`src/rtl/multicycle_controller.sv`:
```
`default_nettype none
// ============================================================================
// Module      : multicycle_controller
// Description : Main control FSM of the multicycle MIPS core. Sequences the
//               shared datapath through fetch/decode/execute/memory/writeback
//               and stalls on the memory-ready handshake.
//               Optional bne support is built when BNE_SUPPORT_EN is defined.
// Revision    : 1.0 - initial release
// ============================================================================
module multicycle_controller #(
  parameter int STATE_W = 4
) (
  input  logic               clk,
  input  logic               reset,
  input  logic [5:0]         op,
  input  logic [5:0]         funct,
  input  logic               zero,
  input  logic               mem_ready,
  output logic               pc_en,
  output logic               iord,
  output logic               mem_write,
  output logic               ir_write,
  output logic               reg_dst,
  output logic               mem_to_reg,
  output logic               reg_write,
  output logic               alu_src_a,
  output logic [1:0]         alu_src_b,
  output logic [2:0]         alu_control,
  output logic [1:0]         pc_src,
  output logic               illegal,
  output logic [STATE_W-1:0] state
);

  localparam logic [5:0] OP_RTYPE = 6'b000000;
  localparam logic [5:0] OP_LW    = 6'b100011;
  localparam logic [5:0] OP_SW    = 6'b101011;
  localparam logic [5:0] OP_BEQ   = 6'b000100;
  localparam logic [5:0] OP_ADDI  = 6'b001000;
  localparam logic [5:0] OP_J     = 6'b000010;
`ifdef BNE_SUPPORT_EN
  localparam logic [5:0] OP_BNE   = 6'b000101;
`endif

  localparam logic [5:0] FN_ADD = 6'b100000;
  localparam logic [5:0] FN_SUB = 6'b100010;
  localparam logic [5:0] FN_AND = 6'b100100;
  localparam logic [5:0] FN_OR  = 6'b100101;
  localparam logic [5:0] FN_SLT = 6'b101010;

  localparam logic [2:0] ALU_ADD = 3'b010;
  localparam logic [2:0] ALU_SUB = 3'b110;
  localparam logic [2:0] ALU_AND = 3'b000;
  localparam logic [2:0] ALU_OR  = 3'b001;
  localparam logic [2:0] ALU_SLT = 3'b111;

  typedef enum logic [STATE_W-1:0] {
    FETCH    = STATE_W'(0),
    DECODE   = STATE_W'(1),
    MEMADR   = STATE_W'(2),
    MEMRD    = STATE_W'(3),
    MEMWB    = STATE_W'(4),
    MEMWR    = STATE_W'(5),
    RTYPE_EX = STATE_W'(6),
    RTYPE_WB = STATE_W'(7),
    BEQ_EX   = STATE_W'(8),
    ADDI_EX  = STATE_W'(9),
    ADDI_WB  = STATE_W'(10),
    JUMP_EX  = STATE_W'(11),
    TRAP     = STATE_W'(12)
`ifdef BNE_SUPPORT_EN
    , BNE_EX = STATE_W'(13)
`endif
  } state_t;

  state_t state_q, state_d;

  logic       fetch_q,      fetch_d;
  logic       jump_q,       jump_d;
  logic       branch_q,     branch_d;
  logic       iord_q,       iord_d;
  logic       mem_write_q,  mem_write_d;
  logic       reg_dst_q,    reg_dst_d;
  logic       mem_to_reg_q, mem_to_reg_d;
  logic       reg_write_q,  reg_write_d;
  logic       alu_src_a_q,  alu_src_a_d;
  logic [1:0] alu_src_b_q,  alu_src_b_d;
  logic [2:0] alu_ctrl_q,   alu_ctrl_d;
  logic [1:0] pc_src_q,     pc_src_d;
  logic       rtype_ex_q,   rtype_ex_d;
  logic       illegal_q,    illegal_d;
`ifdef BNE_SUPPORT_EN
  logic       branch_ne_q,  branch_ne_d;
`endif

  function automatic logic funct_supported(input logic [5:0] f);
    return (f == FN_ADD) || (f == FN_SUB) || (f == FN_AND) ||
           (f == FN_OR)  || (f == FN_SLT);
  endfunction

  function automatic logic [2:0] funct_alu(input logic [5:0] f);
    case (f)
      FN_ADD:  return ALU_ADD;
      FN_SUB:  return ALU_SUB;
      FN_AND:  return ALU_AND;
      FN_OR:   return ALU_OR;
      FN_SLT:  return ALU_SLT;
      default: return ALU_ADD;
    endcase
  endfunction

  always_comb begin
    state_d = state_q;
    case (state_q)
      FETCH:    if (mem_ready) state_d = DECODE;
      DECODE: begin
        case (op)
          OP_LW, OP_SW: state_d = MEMADR;
          OP_RTYPE:     state_d = funct_supported(funct) ? RTYPE_EX : TRAP;
          OP_BEQ:       state_d = BEQ_EX;
          OP_ADDI:      state_d = ADDI_EX;
          OP_J:         state_d = JUMP_EX;
`ifdef BNE_SUPPORT_EN
          OP_BNE:       state_d = BNE_EX;
`endif
          default:      state_d = TRAP;
        endcase
      end
      MEMADR:   state_d = (op == OP_LW) ? MEMRD : MEMWR;
      MEMRD:    if (mem_ready) state_d = MEMWB;
      MEMWB:    state_d = FETCH;
      MEMWR:    if (mem_ready) state_d = FETCH;
      RTYPE_EX: state_d = RTYPE_WB;
      RTYPE_WB: state_d = FETCH;
      BEQ_EX:   state_d = FETCH;
      ADDI_EX:  state_d = ADDI_WB;
      ADDI_WB:  state_d = FETCH;
      JUMP_EX:  state_d = FETCH;
      TRAP:     state_d = TRAP;
`ifdef BNE_SUPPORT_EN
      BNE_EX:   state_d = FETCH;
`endif
      default:  state_d = FETCH;
    endcase
  end

  // Moore outputs are decoded from the next state so they come out of flops.
  always_comb begin
    fetch_d      = 1'b0;
    jump_d       = 1'b0;
    branch_d     = 1'b0;
    iord_d       = 1'b0;
    mem_write_d  = 1'b0;
    reg_dst_d    = 1'b0;
    mem_to_reg_d = 1'b0;
    reg_write_d  = 1'b0;
    alu_src_a_d  = 1'b0;
    alu_src_b_d  = 2'b00;
    alu_ctrl_d   = ALU_ADD;
    pc_src_d     = 2'b00;
    rtype_ex_d   = 1'b0;
`ifdef BNE_SUPPORT_EN
    branch_ne_d  = 1'b0;
`endif
    case (state_d)
      FETCH: begin
        fetch_d     = 1'b1;
        alu_src_b_d = 2'b01;
      end
      DECODE:   alu_src_b_d = 2'b11;
      MEMADR: begin
        alu_src_a_d = 1'b1;
        alu_src_b_d = 2'b10;
      end
      MEMRD:    iord_d = 1'b1;
      MEMWB: begin
        mem_to_reg_d = 1'b1;
        reg_write_d  = 1'b1;
      end
      MEMWR: begin
        iord_d      = 1'b1;
        mem_write_d = 1'b1;
      end
      RTYPE_EX: begin
        alu_src_a_d = 1'b1;
        rtype_ex_d  = 1'b1;
      end
      RTYPE_WB: begin
        reg_dst_d   = 1'b1;
        reg_write_d = 1'b1;
      end
      BEQ_EX: begin
        alu_src_a_d = 1'b1;
        alu_ctrl_d  = ALU_SUB;
        pc_src_d    = 2'b01;
        branch_d    = 1'b1;
      end
      ADDI_EX: begin
        alu_src_a_d = 1'b1;
        alu_src_b_d = 2'b10;
      end
      ADDI_WB:  reg_write_d = 1'b1;
      JUMP_EX: begin
        pc_src_d = 2'b10;
        jump_d   = 1'b1;
      end
      TRAP: ;
`ifdef BNE_SUPPORT_EN
      BNE_EX: begin
        alu_src_a_d = 1'b1;
        alu_ctrl_d  = ALU_SUB;
        pc_src_d    = 2'b01;
        branch_ne_d = 1'b1;
      end
`endif
      default:  alu_ctrl_d = 3'b000;
    endcase
    illegal_d = illegal_q | (state_d == TRAP);
  end

  always_ff @(posedge clk) begin
    if (reset) begin
      state_q      <= FETCH;
      illegal_q    <= 1'b0;
      fetch_q      <= 1'b1;
      jump_q       <= 1'b0;
      branch_q     <= 1'b0;
      iord_q       <= 1'b0;
      mem_write_q  <= 1'b0;
      reg_dst_q    <= 1'b0;
      mem_to_reg_q <= 1'b0;
      reg_write_q  <= 1'b0;
      alu_src_a_q  <= 1'b0;
      alu_src_b_q  <= 2'b01;
      alu_ctrl_q   <= ALU_ADD;
      pc_src_q     <= 2'b00;
      rtype_ex_q   <= 1'b0;
`ifdef BNE_SUPPORT_EN
      branch_ne_q  <= 1'b0;
`endif
    end else begin
      state_q      <= state_d;
      illegal_q    <= illegal_d;
      fetch_q      <= fetch_d;
      jump_q       <= jump_d;
      branch_q     <= branch_d;
      iord_q       <= iord_d;
      mem_write_q  <= mem_write_d;
      reg_dst_q    <= reg_dst_d;
      mem_to_reg_q <= mem_to_reg_d;
      reg_write_q  <= reg_write_d;
      alu_src_a_q  <= alu_src_a_d;
      alu_src_b_q  <= alu_src_b_d;
      alu_ctrl_q   <= alu_ctrl_d;
      pc_src_q     <= pc_src_d;
      rtype_ex_q   <= rtype_ex_d;
`ifdef BNE_SUPPORT_EN
      branch_ne_q  <= branch_ne_d;
`endif
    end
  end

  logic pc_write;
  logic take_branch;

  assign pc_write = (fetch_q & mem_ready) | jump_q;
`ifdef BNE_SUPPORT_EN
  assign take_branch = (branch_q & zero) | (branch_ne_q & ~zero);
`else
  assign take_branch = branch_q & zero;
`endif

  // An asserted reset suppresses every write strobe of the abandoned instruction.
  assign pc_en       = ~reset & (pc_write | take_branch);
  assign ir_write    = ~reset & fetch_q & mem_ready;
  assign mem_write   = ~reset & mem_write_q;
  assign reg_write   = ~reset & reg_write_q;
  assign iord        = iord_q;
  assign reg_dst     = reg_dst_q;
  assign mem_to_reg  = mem_to_reg_q;
  assign alu_src_a   = alu_src_a_q;
  assign alu_src_b   = alu_src_b_q;
  assign alu_control = rtype_ex_q ? funct_alu(funct) : alu_ctrl_q;
  assign pc_src      = pc_src_q;
  assign illegal     = illegal_q;
  assign state       = state_q;

endmodule
`default_nettype wire

```
`config.mk`:
```
export PLATFORM = ihp-sg13g2
export DESIGN_NAME = multicycle_controller
export DESIGN_NICKNAME = d
export VERILOG_FILES = /design/src/rtl/multicycle_controller.sv
export SDC_FILE = /design/constraint.sdc
export NUM_CORES = 1
export LEC_CHECK = 0
export BUFFER_PORTS_ARGS = -buffer_cell sg13g2_buf_2
export CORE_UTILIZATION = 47
export CTS_BUF_LIST = sg13g2_buf_16
export DETAILED_ROUTE_END_ITERATION = 16
export PLACE_DENSITY = 0.87
export SYNTH_ARGS = -nofsm -noshare
export SYNTH_HDL_FRONTEND = slang
export SYNTH_SLANG_ARGS = --single-unit
```
`constraint.sdc`:
```
create_clock -name clk -period 1.3 [get_ports clk]
set_input_delay 0.26 -clock clk [delete_from_list [all_inputs] [get_ports clk]]
set_output_delay 0.26 -clock clk [all_outputs]
set_load 0.005 [all_outputs]
```
; Word-level counts from Yosys, hierarchy flattened
; Index checks and enable logic that the tools add are counted.
[totals]
wordCells = 90
input_bits = 16
output_inout_bits = 20
register_bits = 22
[op_classes]
n_reduce_logical = 13
eq_ne = 29
mux = 22
n_bitwise = 11
[ops]
columns = op, n
row1 = $eq 6x6->1 const B, 7
row2 = $pmux 4 s8, 1
row3 = $eq 4x4->1 const B, 7
row4 = $eq 4x3->1 const B, 6
row5 = $pmux 4 s5, 1
row6 = $eq 4x2->1 const B, 4
row7 = $mux 4, 4
row8 = $pmux 3 s4, 1
row9 = $reduce_or 12->1, 1
row10 = $mux 1, 10
row11 = $eq 4x1->1 const B, 2
row12 = $logic_not 4->1, 2
row13 = $and 1x1->1, 7
row14 = $eq 6x2->1 const B, 1
row15 = $eq 6x3->1 const B, 1
row16 = $eq 6x4->1 const B, 1
row17 = $logic_not 6->1, 1
row18 = $mux 3, 2
row19 = $pmux 2 s3, 1
row20 = $pmux 3 s2, 1
row21 = $reduce_or 2->1, 3
row22 = $logic_or 1x1->1, 4
row23 = $pmux 2 s2, 1
row24 = $reduce_or 4->1, 1
row25 = 3 further kinds, 5

; Longest topological paths before layout
; Gate-level depths: netlist of the first run.
[depth]
depth_word = 11
ltp_mapped = 9
mapped_depth_nobuf = 7

; Least setup slack after synthesis of the first run
; Ideal clock, no wire load.
[synth_path]
path_type = input -> register
startpoint = input port op[3]
endpoint = register alu_src_b_q[1], in the netlist alu_src_b[1]
required_ns = 1.173
arrival_ns = 1.185
path_slack_ns = -0.012
path_stages = 7
cell_sequence = or3_1 -> nor4_2 -> nand3b_1 -> a22oi_1 -> nand2_2 -> mux2_1 -> o21ai_1
[synth_between]
elab_chain_len = 7
word_cells_on_any_way = 16
cone_classes = eq/ne: 8 / mux: 4 / reduce/logical: 4
[synth_lines]
columns = item, line
row1 = "start, declared", 15  ; input logic [5:0] op,
row2 = $eq 6x6->1 (on tied branches), "116, 128"
row3 = $reduce_or 2->1, 116  ; case (op)
row4 = $pmux 4 s5, 116
row5 = $pmux 4 s8 (*), 113  ; case (state_q)
row6 = $eq 4x4->1 or $eq 4x2->1 (tied branches), 164  ; case (state_d)
row7 = $reduce_or 2->1 (no line), --
row8 = $pmux 2 s3 (*), 164
row9 = "end signal, assigned", 252  ; alu_src_b_q <= alu_src_b_d;
row10 = "end, declared", 86  ; logic [1:0] alu_src_b_q, alu_src_b_d;
; Mark *: on every way between the ends. The rest lies on a longest branch, timed or not.
; A chain may end at the register's enable or synchronous reset.

; Worst setup path after layout of the first run
[layout_path]
startpoint = input port funct[2]
endpoint = register alu_src_b_q[1], in the netlist alu_src_b[1]
[layout_between]
elab_chain_len = 11
word_cells_on_any_way = 18
cone_classes = eq/ne: 8 / mux: 4 / reduce/logical: 6
[layout_lines]
columns = item, line
row1 = "start, declared", 16  ; input logic [5:0] funct,
row2 = $eq 6x6->1, 96  ; return (f == FN_ADD) || (f == FN_SUB) || (f == FN_AND) ||
row3 = $logic_or 1x1->1 (3 in a row), 96
row4 = $logic_or 1x1->1 (*), 97  ; (f == FN_OR) || (f == FN_SLT);
row5 = $mux 4 (*), 118  ; OP_RTYPE: state_d = funct_supported(funct) ? RTYPE_EX : TRAP;
row6 = $pmux 4 s5 (*), 116
row7 = $pmux 4 s8 (*), 113
row8 = $eq 4x4->1 or $eq 4x2->1 (tied branches), 164
row9 = $reduce_or 2->1 (no line), --
row10 = $pmux 2 s3 (*), 164
; Marks and branches as above.

==> results.py, run 1 <==
metrics = {
    "yosys": {
        "synth_largest_type_area_fraction_pct": 44.5,
        "post-synth-top-count-cell": "dfrbpq_1",
        "syn-cell-area_um2": 2090,
        "ys_seq_area_share_pct": 44.5,
        "post_synth_most_frequent_cells": "dfrbpq_1, nor2_1, o21ai_1",
        "synth_largest_area_cell": "dfrbpq_1",
        "synth_area_per_cell_um2": 15.6,
        "cell_types_with_the_largest_area_share_after_synthesis": "dfrbpq_1, nor2_1, o21ai_1",
        "synth-seq-cells": 19,
        "synthesis.instances": 134,
        "synth_ff_type": "dfrbpq_1",
        "count_of_synthesis_stage_warnings_from_yosys": 1,
        "yosys.cell_types.count": 35,
    },
    "die": {
        "dieHeight_um": 102,
        "initial_core_util_pct": 49.1,
        "dieWidth_um": 102,
        "core_area_um2": 4260,
        "floorplan_die_area_um2": 10300,
        "core_rows": 17,
        "ioPinCount": 36,
        "tap-cell-count": 0,
    },
    "final_layout": {
        "post_route_cells_drive_above_1_share_pct": 29.5,
        "finish.net_count": 244,
        "layout_overhead_on_the_synthesized_area_pct": 52.2,
        "final_cell_count_no_fill": 227,
        "antenna-diode-count": 0,
        "largest_register_ffs": 4,
    },
    "setup_path": {
        "worst_path_max_delay_cell": "a22oi_1",
        "worst_setup_path_startpoint": "funct[2]",
        "largest_incremental_delay_on_the_critical_path_ns": 0.20,
        "cp_cell_sequence": "buf_16 -> mux2_2 -> nor4_2 -> nand3b_1 -> a22oi_1 -> nand2_2 -> mux2_1 -> o21ai_1",
        "crit_arrival_ns": 1.36,
        "timing.reg2reg.setup_slack_ns": 0.01,
        "start_kind": "input port",
        "cp-endpoint": "alu_src_b[1]",
        "rr_worst_depth": 8,
        "timing.critical_path.fanout_max": 4,
        "req_time_crit_path_ns": 1.30,
        "end_kind": "flop",
        "path_class": "in2reg",
        "worstReg2RegEnd": "alu_src_b[1]",
        "worst_r2r_startpoint": "state[0]",
    },
    "global_route": {
        "grt_pass1_wl_um": 7730,
        "metal3_usage_pct": 8.40,
        "grt_use_total_pct": 6.86,
        "maximum_number_of_pins_on_one_net_before_global_route_repair": 9,
        "highest_utilization_routing_layer_at_the_global_route_stage": "Metal2",
        "grt_antenna_before_repair": 0,
        "gr-total-overflow": 0,
        "via_count_of_the_first_global_routing_pass": 1227,
        "metal4_usage_in_global_routing_pct": 0.752,
        "grt_util_metal2_pct": 20.1,
    },
    "timing": {
        "clock-skew-final_ns": 0.00175,
        "final-setup-viol-count": 8,
        "drv_fanout": 0,
        "setup_total_negative_slack_ns": -0.172,
        "worst-slew-pin-transition_ns": 0.243,
        "achievable-frequency_mhz": 736,
        "finalCritPeriodShare_pct": 104,
        "slew-limit-headroom_pct": 90.3,
        "rsz0062_at_grt": "true",
        "post-route-worst-setup-slack_ns": -0.0584,
        "drv_slew": 0,
        "finalCriticalPeriod_ns": 1.36,
        "hold_violations_final": 0,
    },
    "power_and_ir_drop": {
        "power.total_mw": 1.91,
        "irDropWorstVdd_mv": 4.67,
        "cellLeakagePower_nw": 95.5,
        "power_per_cell_area_nw_per_um2": 601,
    },
    "clocking": {
        "numClockSinks": 19,
        "clock_tree.root_cell": "buf_16",
        "tritoncts": "built",
        "cts_buffers": 5,
        "cts_buffer_depth": 2,
        "clk_latency_ns": 0.13,
        "worst_setup_hold_path_clk_slew_ns": 0.02,
        "ctsHtreeMaxLevel": 2,
    },
    "route": {
        "detail_route.first_pass.iterations": 4,
        "postRouteAntennaNets": 0,
        "routed_via_density": 5.94,
        "route.detailed.wl_per_inst_um": 24.1,
        "dr.first_iter.drc_count": 213,
        "routed-via-count": 1348,
        "route.final.wire_length_um": 5460,
        "remaining_drc_errors": 0,
    },
    "hold_path": {
        "holdCritStartpoint": "reset",
        "hold_crit_path_type": "in2reg",
    },
    "placement": {
        "numPortBuffers": 35,
        "numPlacedInstances": 212,
        "gpl.final_weighted_congestion": 0.531,
        "dp_hpwl_um": 3840,
    },
    "run": {
        "max_cap_viol_count": 0,
    },
    "status": {
        "failing_checks": "setup timing",
        "status": "finished with violations",
    },
}
==> cell families (layout without fill, tap and decap cells) <==
group | Yosys count | in the layout | share of synthesized area, %
other | 1 | 19 | 0.347
flip-flops | 19 | 19 | 44.5
AO/OA/AOI/OAI | 25 | 25 | 11.9
AND/OR/NAND/NOR | 69 | 69 | 31.7
buffers and inverters | 14 | 89 | 6.94
XOR/XNOR | 4 | 4 | 2.78
multiplexers | 2 | 2 | 1.82
==> critical path, delay by kind of cell <==
kind / cells / cell delay [ns]
buf+inv: 1 / 0.05
simple gates: 3 / 0.43
mux: 2 / 0.32
compound gates: 2 / 0.30
==> metrics by stage <==
step,setup slack [ns],util [%],hold WS [ns],instance area [um2]
2_1_floorplan,0.00110,-,0.321,2220
3_3_place_gp,-0.123,62.8,0.351,2670
3_5_place_dp,-0.180,62.8,0.376,2670
4_1_cts,-0.0252,70.6,0.291,3010
5_1_grt,-0.123,74.8,0.310,3180
6_report,-0.0584,74.8,0.305,3180
==> cells in the final DEF, fill, tap and decap left out, drive strengths merged, types with 3 or more instances in the layout <==
cell type and n:
nand2b 5, nor3 6, nor4 7, a22oi 4, tiehi 19, buf 80
inv 9, nor2 17, nand2 7, o21ai 12, nand3 3, nor2b 6
nand4 3, dfrbpq 19, or2 4, a21oi 6, nand3b 4
==> report_power, final <==
part / switching (mW) / internal (mW) / total, mW
Sequential: 0.0175 / 0.841 / 0.859
Clock: 0.187 / 0.561 / 0.748
Combinational: 0.158 / 0.148 / 0.305
==> layout make-up <==
cell class,count,area (um2)
sequential,19,936
timing repair buffer,75,778
inverter,8,47.2
tie,19,138
fill,187,1070
multi-input combinational,100,1050
clock inverter,1,5.44
clock buffer,5,227
==> timing repair <==
action | in CTS | in global routing
resized for setup | 6 | 20
setup endpoints to repair | 4 | 14
pin swaps | 6 | 18
hold buffers | 0 | 0
setup buffers | 3 | 6
==> worst min path at each step <==
stage	to	slack, ns	cells past startpoint
3_5_place_dp	reg_dst	0.38	2
4_1_cts	alu_src_a	0.29	2
3_3_place_gp	illegal	0.35	3
6_report	alu_src_a	0.31	2
5_1_grt	alu_src_a	0.31	2
2_1_floorplan	jump_q	0.32	1
==> routing by layer <==
layer	part of all wire, %	wire length [um]
Metal5	0.35	19
Metal4	9.2	502
Metal3	36	1940
Metal2	55	3000
Power figures use the tool's default switching activity.
==> run 2, diff against run 1 <==
- BUFFER_PORTS_ARGS: -buffer_cell sg13g2_buf_2 -> -buffer_cell sg13g2_buf_4
==> results.py, run 2 (same netlist as run 1, synthesis figures left out) <==
metrics = {
    "route": {
        "route.detailed.wl_per_inst_um": 24.5,
        "metal2Wirelength_um": 2880,
        "metal3RoutedLength_um": 2130,
        "routed_via_density": 5.88,
        "topRoutingLayerUsed": "Metal4",
        "detail_route.first_pass.iterations": 4,
        "detail_route_metal4_wl_um": 499,
        "remaining_drc_errors": 0,
        "postRouteAntennaNets": 0,
        "dr.first_iter.drc_count": 227,
        "route.final.wire_length_um": 5510,
        "routed-via-count": 1324,
    },
    "die": {
        "tap-cell-count": 0,
        "initial_core_util_pct": 49.1,
        "core_area_um2": 4260,
        "dieWidth_um": 102,
        "core_rows": 17,
        "floorplan_die_area_um2": 10300,
        "dieHeight_um": 102,
        "ioPinCount": 36,
    },
    "setup_path": {
        "worst_setup_path_startpoint": "op[1]",
        "cp_cell_sequence": "buf_16 -> buf_8 -> buf_1 -> buf_1 -> or2_2 -> a221oi_1 -> buf_8 -> buf_1 -> nand2_1 -> o21ai_1",
        "worstReg2RegEnd": "iord",
        "timing.critical_path.fanout_max": 8,
        "path_class": "in2reg",
        "cp-endpoint": "iord",
        "path_buf_inv": 6,
        "start_kind": "input port",
        "timing.critical_path.mode_cell": "buf_1",
        "worst_r2r_startpoint": "state[1]",
        "critPathTopFamily": "buffers and inverters",
        "largest_incremental_delay_on_the_critical_path_ns": 0.22,
        "worst_path_max_delay_cell": "a221oi_1",
        "crit_arrival_ns": 1.29,
        "timing.reg2reg.setup_slack_ns": 0.02,
        "timing.critical_path.depth": 10,
        "end_kind": "flop",
        "req_time_crit_path_ns": 1.29,
        "rr_worst_depth": 8,
    },
    "hold_path": {
        "hold_crit_path_type": "in2reg",
        "holdCritStartpoint": "reset",
    },
    "final_layout": {
        "antenna-diode-count": 0,
        "finish.net_count": 242,
        "final_cell_count_no_fill": 225,
        "mostFrequentLayoutCell": "buf_4",
        "layout_common_cells": "buf_4, buf_1, tiehi",
        "largest_register_ffs": 4,
        "post-route-cell-area_um2": 3350,
        "post_route_cells_drive_above_1_share_pct": 31.6,
        "layout_overhead_on_the_synthesized_area_pct": 60.0,
    },
    "timing": {
        "drv_fanout": 0,
        "achievable-frequency_mhz": 768,
        "finalCritPeriodShare_pct": 100,
        "worst-slew-pin-transition_ns": 0.251,
        "clock-skew-final_ns": 0.00394,
        "slew-limit-headroom_pct": 90.0,
        "final-setup-viol-count": 1,
        "post-route-worst-setup-slack_ns": -0.00235,
        "hold_violations_final": 0,
        "drv_slew": 0,
        "rsz0062_at_grt": "true",
        "finalCriticalPeriod_ns": 1.30,
    },
    "status": {
        "status": "finished with violations",
        "failing_checks": "setup timing",
    },
    "run": {
        "max_cap_viol_count": 0,
    },
    "clocking": {
        "cts_buffers": 5,
        "clock_tree.root_cell": "buf_16",
        "clk_latency_ns": 0.13,
        "numClockSinks": 19,
        "ctsHtreeMaxLevel": 2,
        "cts_buffer_depth": 2,
        "tritoncts": "built",
        "worst_setup_hold_path_clk_slew_ns": 0.02,
    },
    "global_route": {
        "maximum_number_of_pins_on_one_net_before_global_route_repair": 9,
        "grt_antenna_before_repair": 0,
        "grt_use_total_pct": 7.04,
        "gr-total-overflow": 0,
        "grt_pass1_wl_um": 8190,
        "via_count_of_the_first_global_routing_pass": 1274,
    },
    "placement": {
        "numPortBuffers": 35,
        "dp_hpwl_um": 3800,
        "place_ws_ns": -0.142,
        "numPlacedInstances": 211,
        "gpl.final_weighted_congestion": 0.532,
        "placed_cell_area_um2": 2860,
    },
    "power_and_ir_drop": {
        "irDropWorstVdd_mv": 5.49,
        "cellLeakagePower_nw": 86.3,
        "power_per_cell_area_nw_per_um2": 581,
    },
}
[run 2: changes by cell type in the layout (fill, tap and decap cells not counted), moves of 2 or more]
cell and delta:
buf_4 +31, buf_2 -27, buf_1 -5, nor4_1 -2, nor4_2 +2
[run 2: worst min path at each step]
stage | end | slack (ns) | depth (start not counted)
detailed placement | illegal | 0.35 | 3
CTS | state[3] | 0.28 | 2
finish | state[1] | 0.28 | 2
floorplan | jump_q | 0.32 | 1
global placement | illegal | 0.36 | 3
global route | state[3] | 0.29 | 2
[run 2: where the power goes]
group | internal [mW] | total (mW) | switching [mW]
combinational | 0.168 | 0.329 | 0.161
sequential | 0.841 | 0.858 | 0.0171
clock | 0.561 | 0.757 | 0.196
total | 1.57 | 1.94 | 0.374
[run 2: stage by stage]
step	power, mW	hold slack (ns)	setup TNS (ns)	util (%)
final	1.94	0.283	-0.00235	78.6
after floorplan	0.997	0.321	0	-
after global placement	1.12	0.361	-0.964	67.3
after detailed placement	1.13	0.351	-1.21	67.3
after CTS	1.89	0.277	-0.00937	73.1
after global routing	2.00	0.287	-0.418	78.6
[run 2: final cells by class]
cell class              count  area, um2
clock buffers               5        227
clock inverters             1       5.44
fillers                   178        909
inverters                   8       47.2
multi-input cells         100       1070
flip-flops and latches     19        936
tie cells                  19        138
repair buffers             73        924
[run 2: timing repair]
item | in CTS | in global routing
setup buffers | 1 | 7
cloned | 0 | 0
resized for setup | 1 | 27
pin swaps | 4 | 14
hold buffers | 0 | 0
endpoints found under the setup margin | 4 | 14
[run 2: layer usage]
layer | vias to the layer above | global-route usage, %
Metal2 | 599 | 19.5
Metal4 | 0 | 0.517
Metal3 | 75 | 9.64
Metal1 | 650 | -
Metal5 | - | 0
==> run 3, diff against run 2 <==
- CORE_UTILIZATION: 47 -> 45
- PLACE_DENSITY: 0.87 -> 0.85
- RECOVER_POWER: not set -> 100
- SLEW_MARGIN: not set -> 20
==> results.py, run 3 (same netlist as run 1, synthesis figures left out) <==
metrics = {
    "status": {
        "status": "finished with violations",
        "failing_checks": "setup timing",
    },
    "hold_path": {
        "hold_crit_path_type": "reg2reg",
    },
    "timing": {
        "finalCriticalPeriod_ns": 1.34,
        "final-setup-viol-count": 6,
        "post-route-worst-setup-slack_ns": -0.0435,
        "finalCritPeriodShare_pct": 103,
        "clock-skew-final_ns": 0.00109,
        "timing.hold.ws_ns": 0.371,
        "hold_violations_final": 0,
        "setup_total_negative_slack_ns": -0.0982,
        "rsz0062_at_grt": "true",
        "achievable-frequency_mhz": 744,
        "worst-slew-pin-transition_ns": 0.254,
        "drv_slew": 0,
        "slew-limit-headroom_pct": 89.9,
        "drv_fanout": 0,
    },
    "final_layout": {
        "fill_cells": 172,
        "layout_overhead_on_the_synthesized_area_pct": 58.5,
        "multi_input_area_um2": 1050,
        "antenna-diode-count": 0,
        "finish.net_count": 243,
        "post-route-cell-area_um2": 3310,
        "final_util_pct": 76.2,
        "mostFrequentLayoutCell": "buf_1",
        "post_route_cells_drive_above_1_share_pct": 24.8,
        "layout_common_cells": "buf_1, buf_4, tiehi",
        "area.sequential_um2": 934,
        "largest_register_ffs": 4,
    },
    "clocking": {
        "cts_hold_repair.buffers": 0,
        "clock_tree.root_cell": "buf_16",
        "numClockSinks": 19,
        "cts_buffer_depth": 2,
        "worst_setup_hold_path_clk_slew_ns": 0.02,
        "cts_buffers": 5,
        "ctsHtreeMaxLevel": 2,
        "tritoncts": "built",
        "clk_latency_ns": 0.13,
    },
    "placement": {
        "dp_hpwl_um": 4110,
        "numPortBuffers": 35,
        "gpl.final_weighted_congestion": 0.474,
        "placed_cell_area_um2": 2860,
    },
    "route": {
        "postRouteAntennaNets": 0,
        "detail_route.first_pass.iterations": 4,
        "routed-via-count": 1378,
        "route.detailed.wl_per_inst_um": 24.8,
        "remaining_drc_errors": 0,
        "routed_via_density": 6.10,
        "dr.first_iter.drc_count": 120,
        "route.final.wire_length_um": 5610,
    },
    "power_and_ir_drop": {
        "power_per_cell_area_nw_per_um2": 581,
        "sw_share_pct": 18.9,
        "clock_power_share_pct": 38.7,
        "cellLeakagePower_nw": 97.4,
        "seq_power_share_pct": 44.4,
        "irDropWorstVdd_mv": 5.94,
        "net-switching-power_uw": 364,
        "internal-power_mw": 1.56,
        "power_frac_comb_pct": 16.9,
    },
    "setup_path": {
        "crit_arrival_ns": 1.35,
        "end_kind": "flop",
        "start_kind": "input port",
        "req_time_crit_path_ns": 1.31,
        "timing.critical_path.fanout_max": 4,
        "path_class": "in2reg",
    },
    "global_route": {
        "maximum_number_of_pins_on_one_net_before_global_route_repair": 9,
        "grt_pass1_wl_um": 7990,
        "grt_antenna_before_repair": 0,
        "gr-total-overflow": 0,
        "via_count_of_the_first_global_routing_pass": 1174,
        "grt_use_total_pct": 6.96,
    },
    "die": {
        "dieWidth_um": 103,
        "dieHeight_um": 103,
        "floorplan_die_area_um2": 10600,
        "tap-cell-count": 0,
        "ioPinCount": 36,
        "initial_core_util_pct": 48.1,
        "core_rows": 17,
        "core_area_um2": 4350,
    },
    "run": {
        "max_cap_viol_count": 0,
    },
}
==> run 3: cell count changes in the layout (fill, tap and decap cells not counted), sizes merged <==
| cell | delta |
|---|---|
| buf | -8 |
| dlygate4sd2 | +9 |
==> run 3: metal layers <==
| metal | GRT usage, % | routed length (um) |
|---|---|---|
| Metal5 | 0 | 13 |
| Metal3 | 8.15 | 2020 |
| Metal4 | 0.138 | 524 |
| Metal2 | 21.5 | 3050 |
==> run 3: through the flow <==
step                      cells  setup slack [ns]  total power, mW
final                       226           -0.0435             1.93
after global routing        226           -0.0792             1.99
after CTS                   219          -0.00154             1.90
after floorplan             152           0.00110            0.997
after detailed placement    211            -0.160             1.14
after global placement      211           -0.0702             1.12
==> run 3: repair_timing <==
item,4_1_cts,5_1_grt
pin swaps,2,17
gates resized for setup,3,20
setup buffers,2,7
setup endpoints to repair,3,13
==> run 3: area by class of cell <==
type / count / area share, %
Multi-Input combinational cell: 100 / 31.5
Clock inverter: 1 / 0.164
Sequential cell: 19 / 28.2
Tie cell: 19 / 4.16
Timing Repair Buffer: 74 / 27.8
Clock buffer: 5 / 6.84
Inverter: 8 / 1.37
==> run 3: final timing paths <==
kind / start / slack (ns) / cells past startpoint / endpoint
worst min register to register: illegal / 0.37 / 3 / illegal
worst max register to register: state[2] / 0 / 7 / alu_src_a
worst max-delay path: op[3] / -0.04 / 9 / alu_src_a
worst min-delay path: illegal / 0.37 / 3 / illegal
==> run 3: worst max-delay path: stages <==
cell and delay (ns):
buf_16 0.06, or3_1 0.16, nor4_2 0.17, nand3b_1 0.13, a22oi_1 0.16, buf_1 0.13, buf_2 0.10, nand3b_1 0.11
a21oi_1 0.08
==> run 3: power by group through the flow <==
| stage | logic [mW] | clock network [mW] | registers [mW] |
|---|---|---|---|
| after global placement | 0.258 | 0 | 0.859 |
| after global routing | 0.349 | 0.778 | 0.858 |
| final | 0.325 | 0.746 | 0.856 |
| after CTS | 0.287 | 0.758 | 0.855 |
| after floorplan | 0.141 | 0 | 0.856 |
| after detailed placement | 0.275 | 0 | 0.860 |
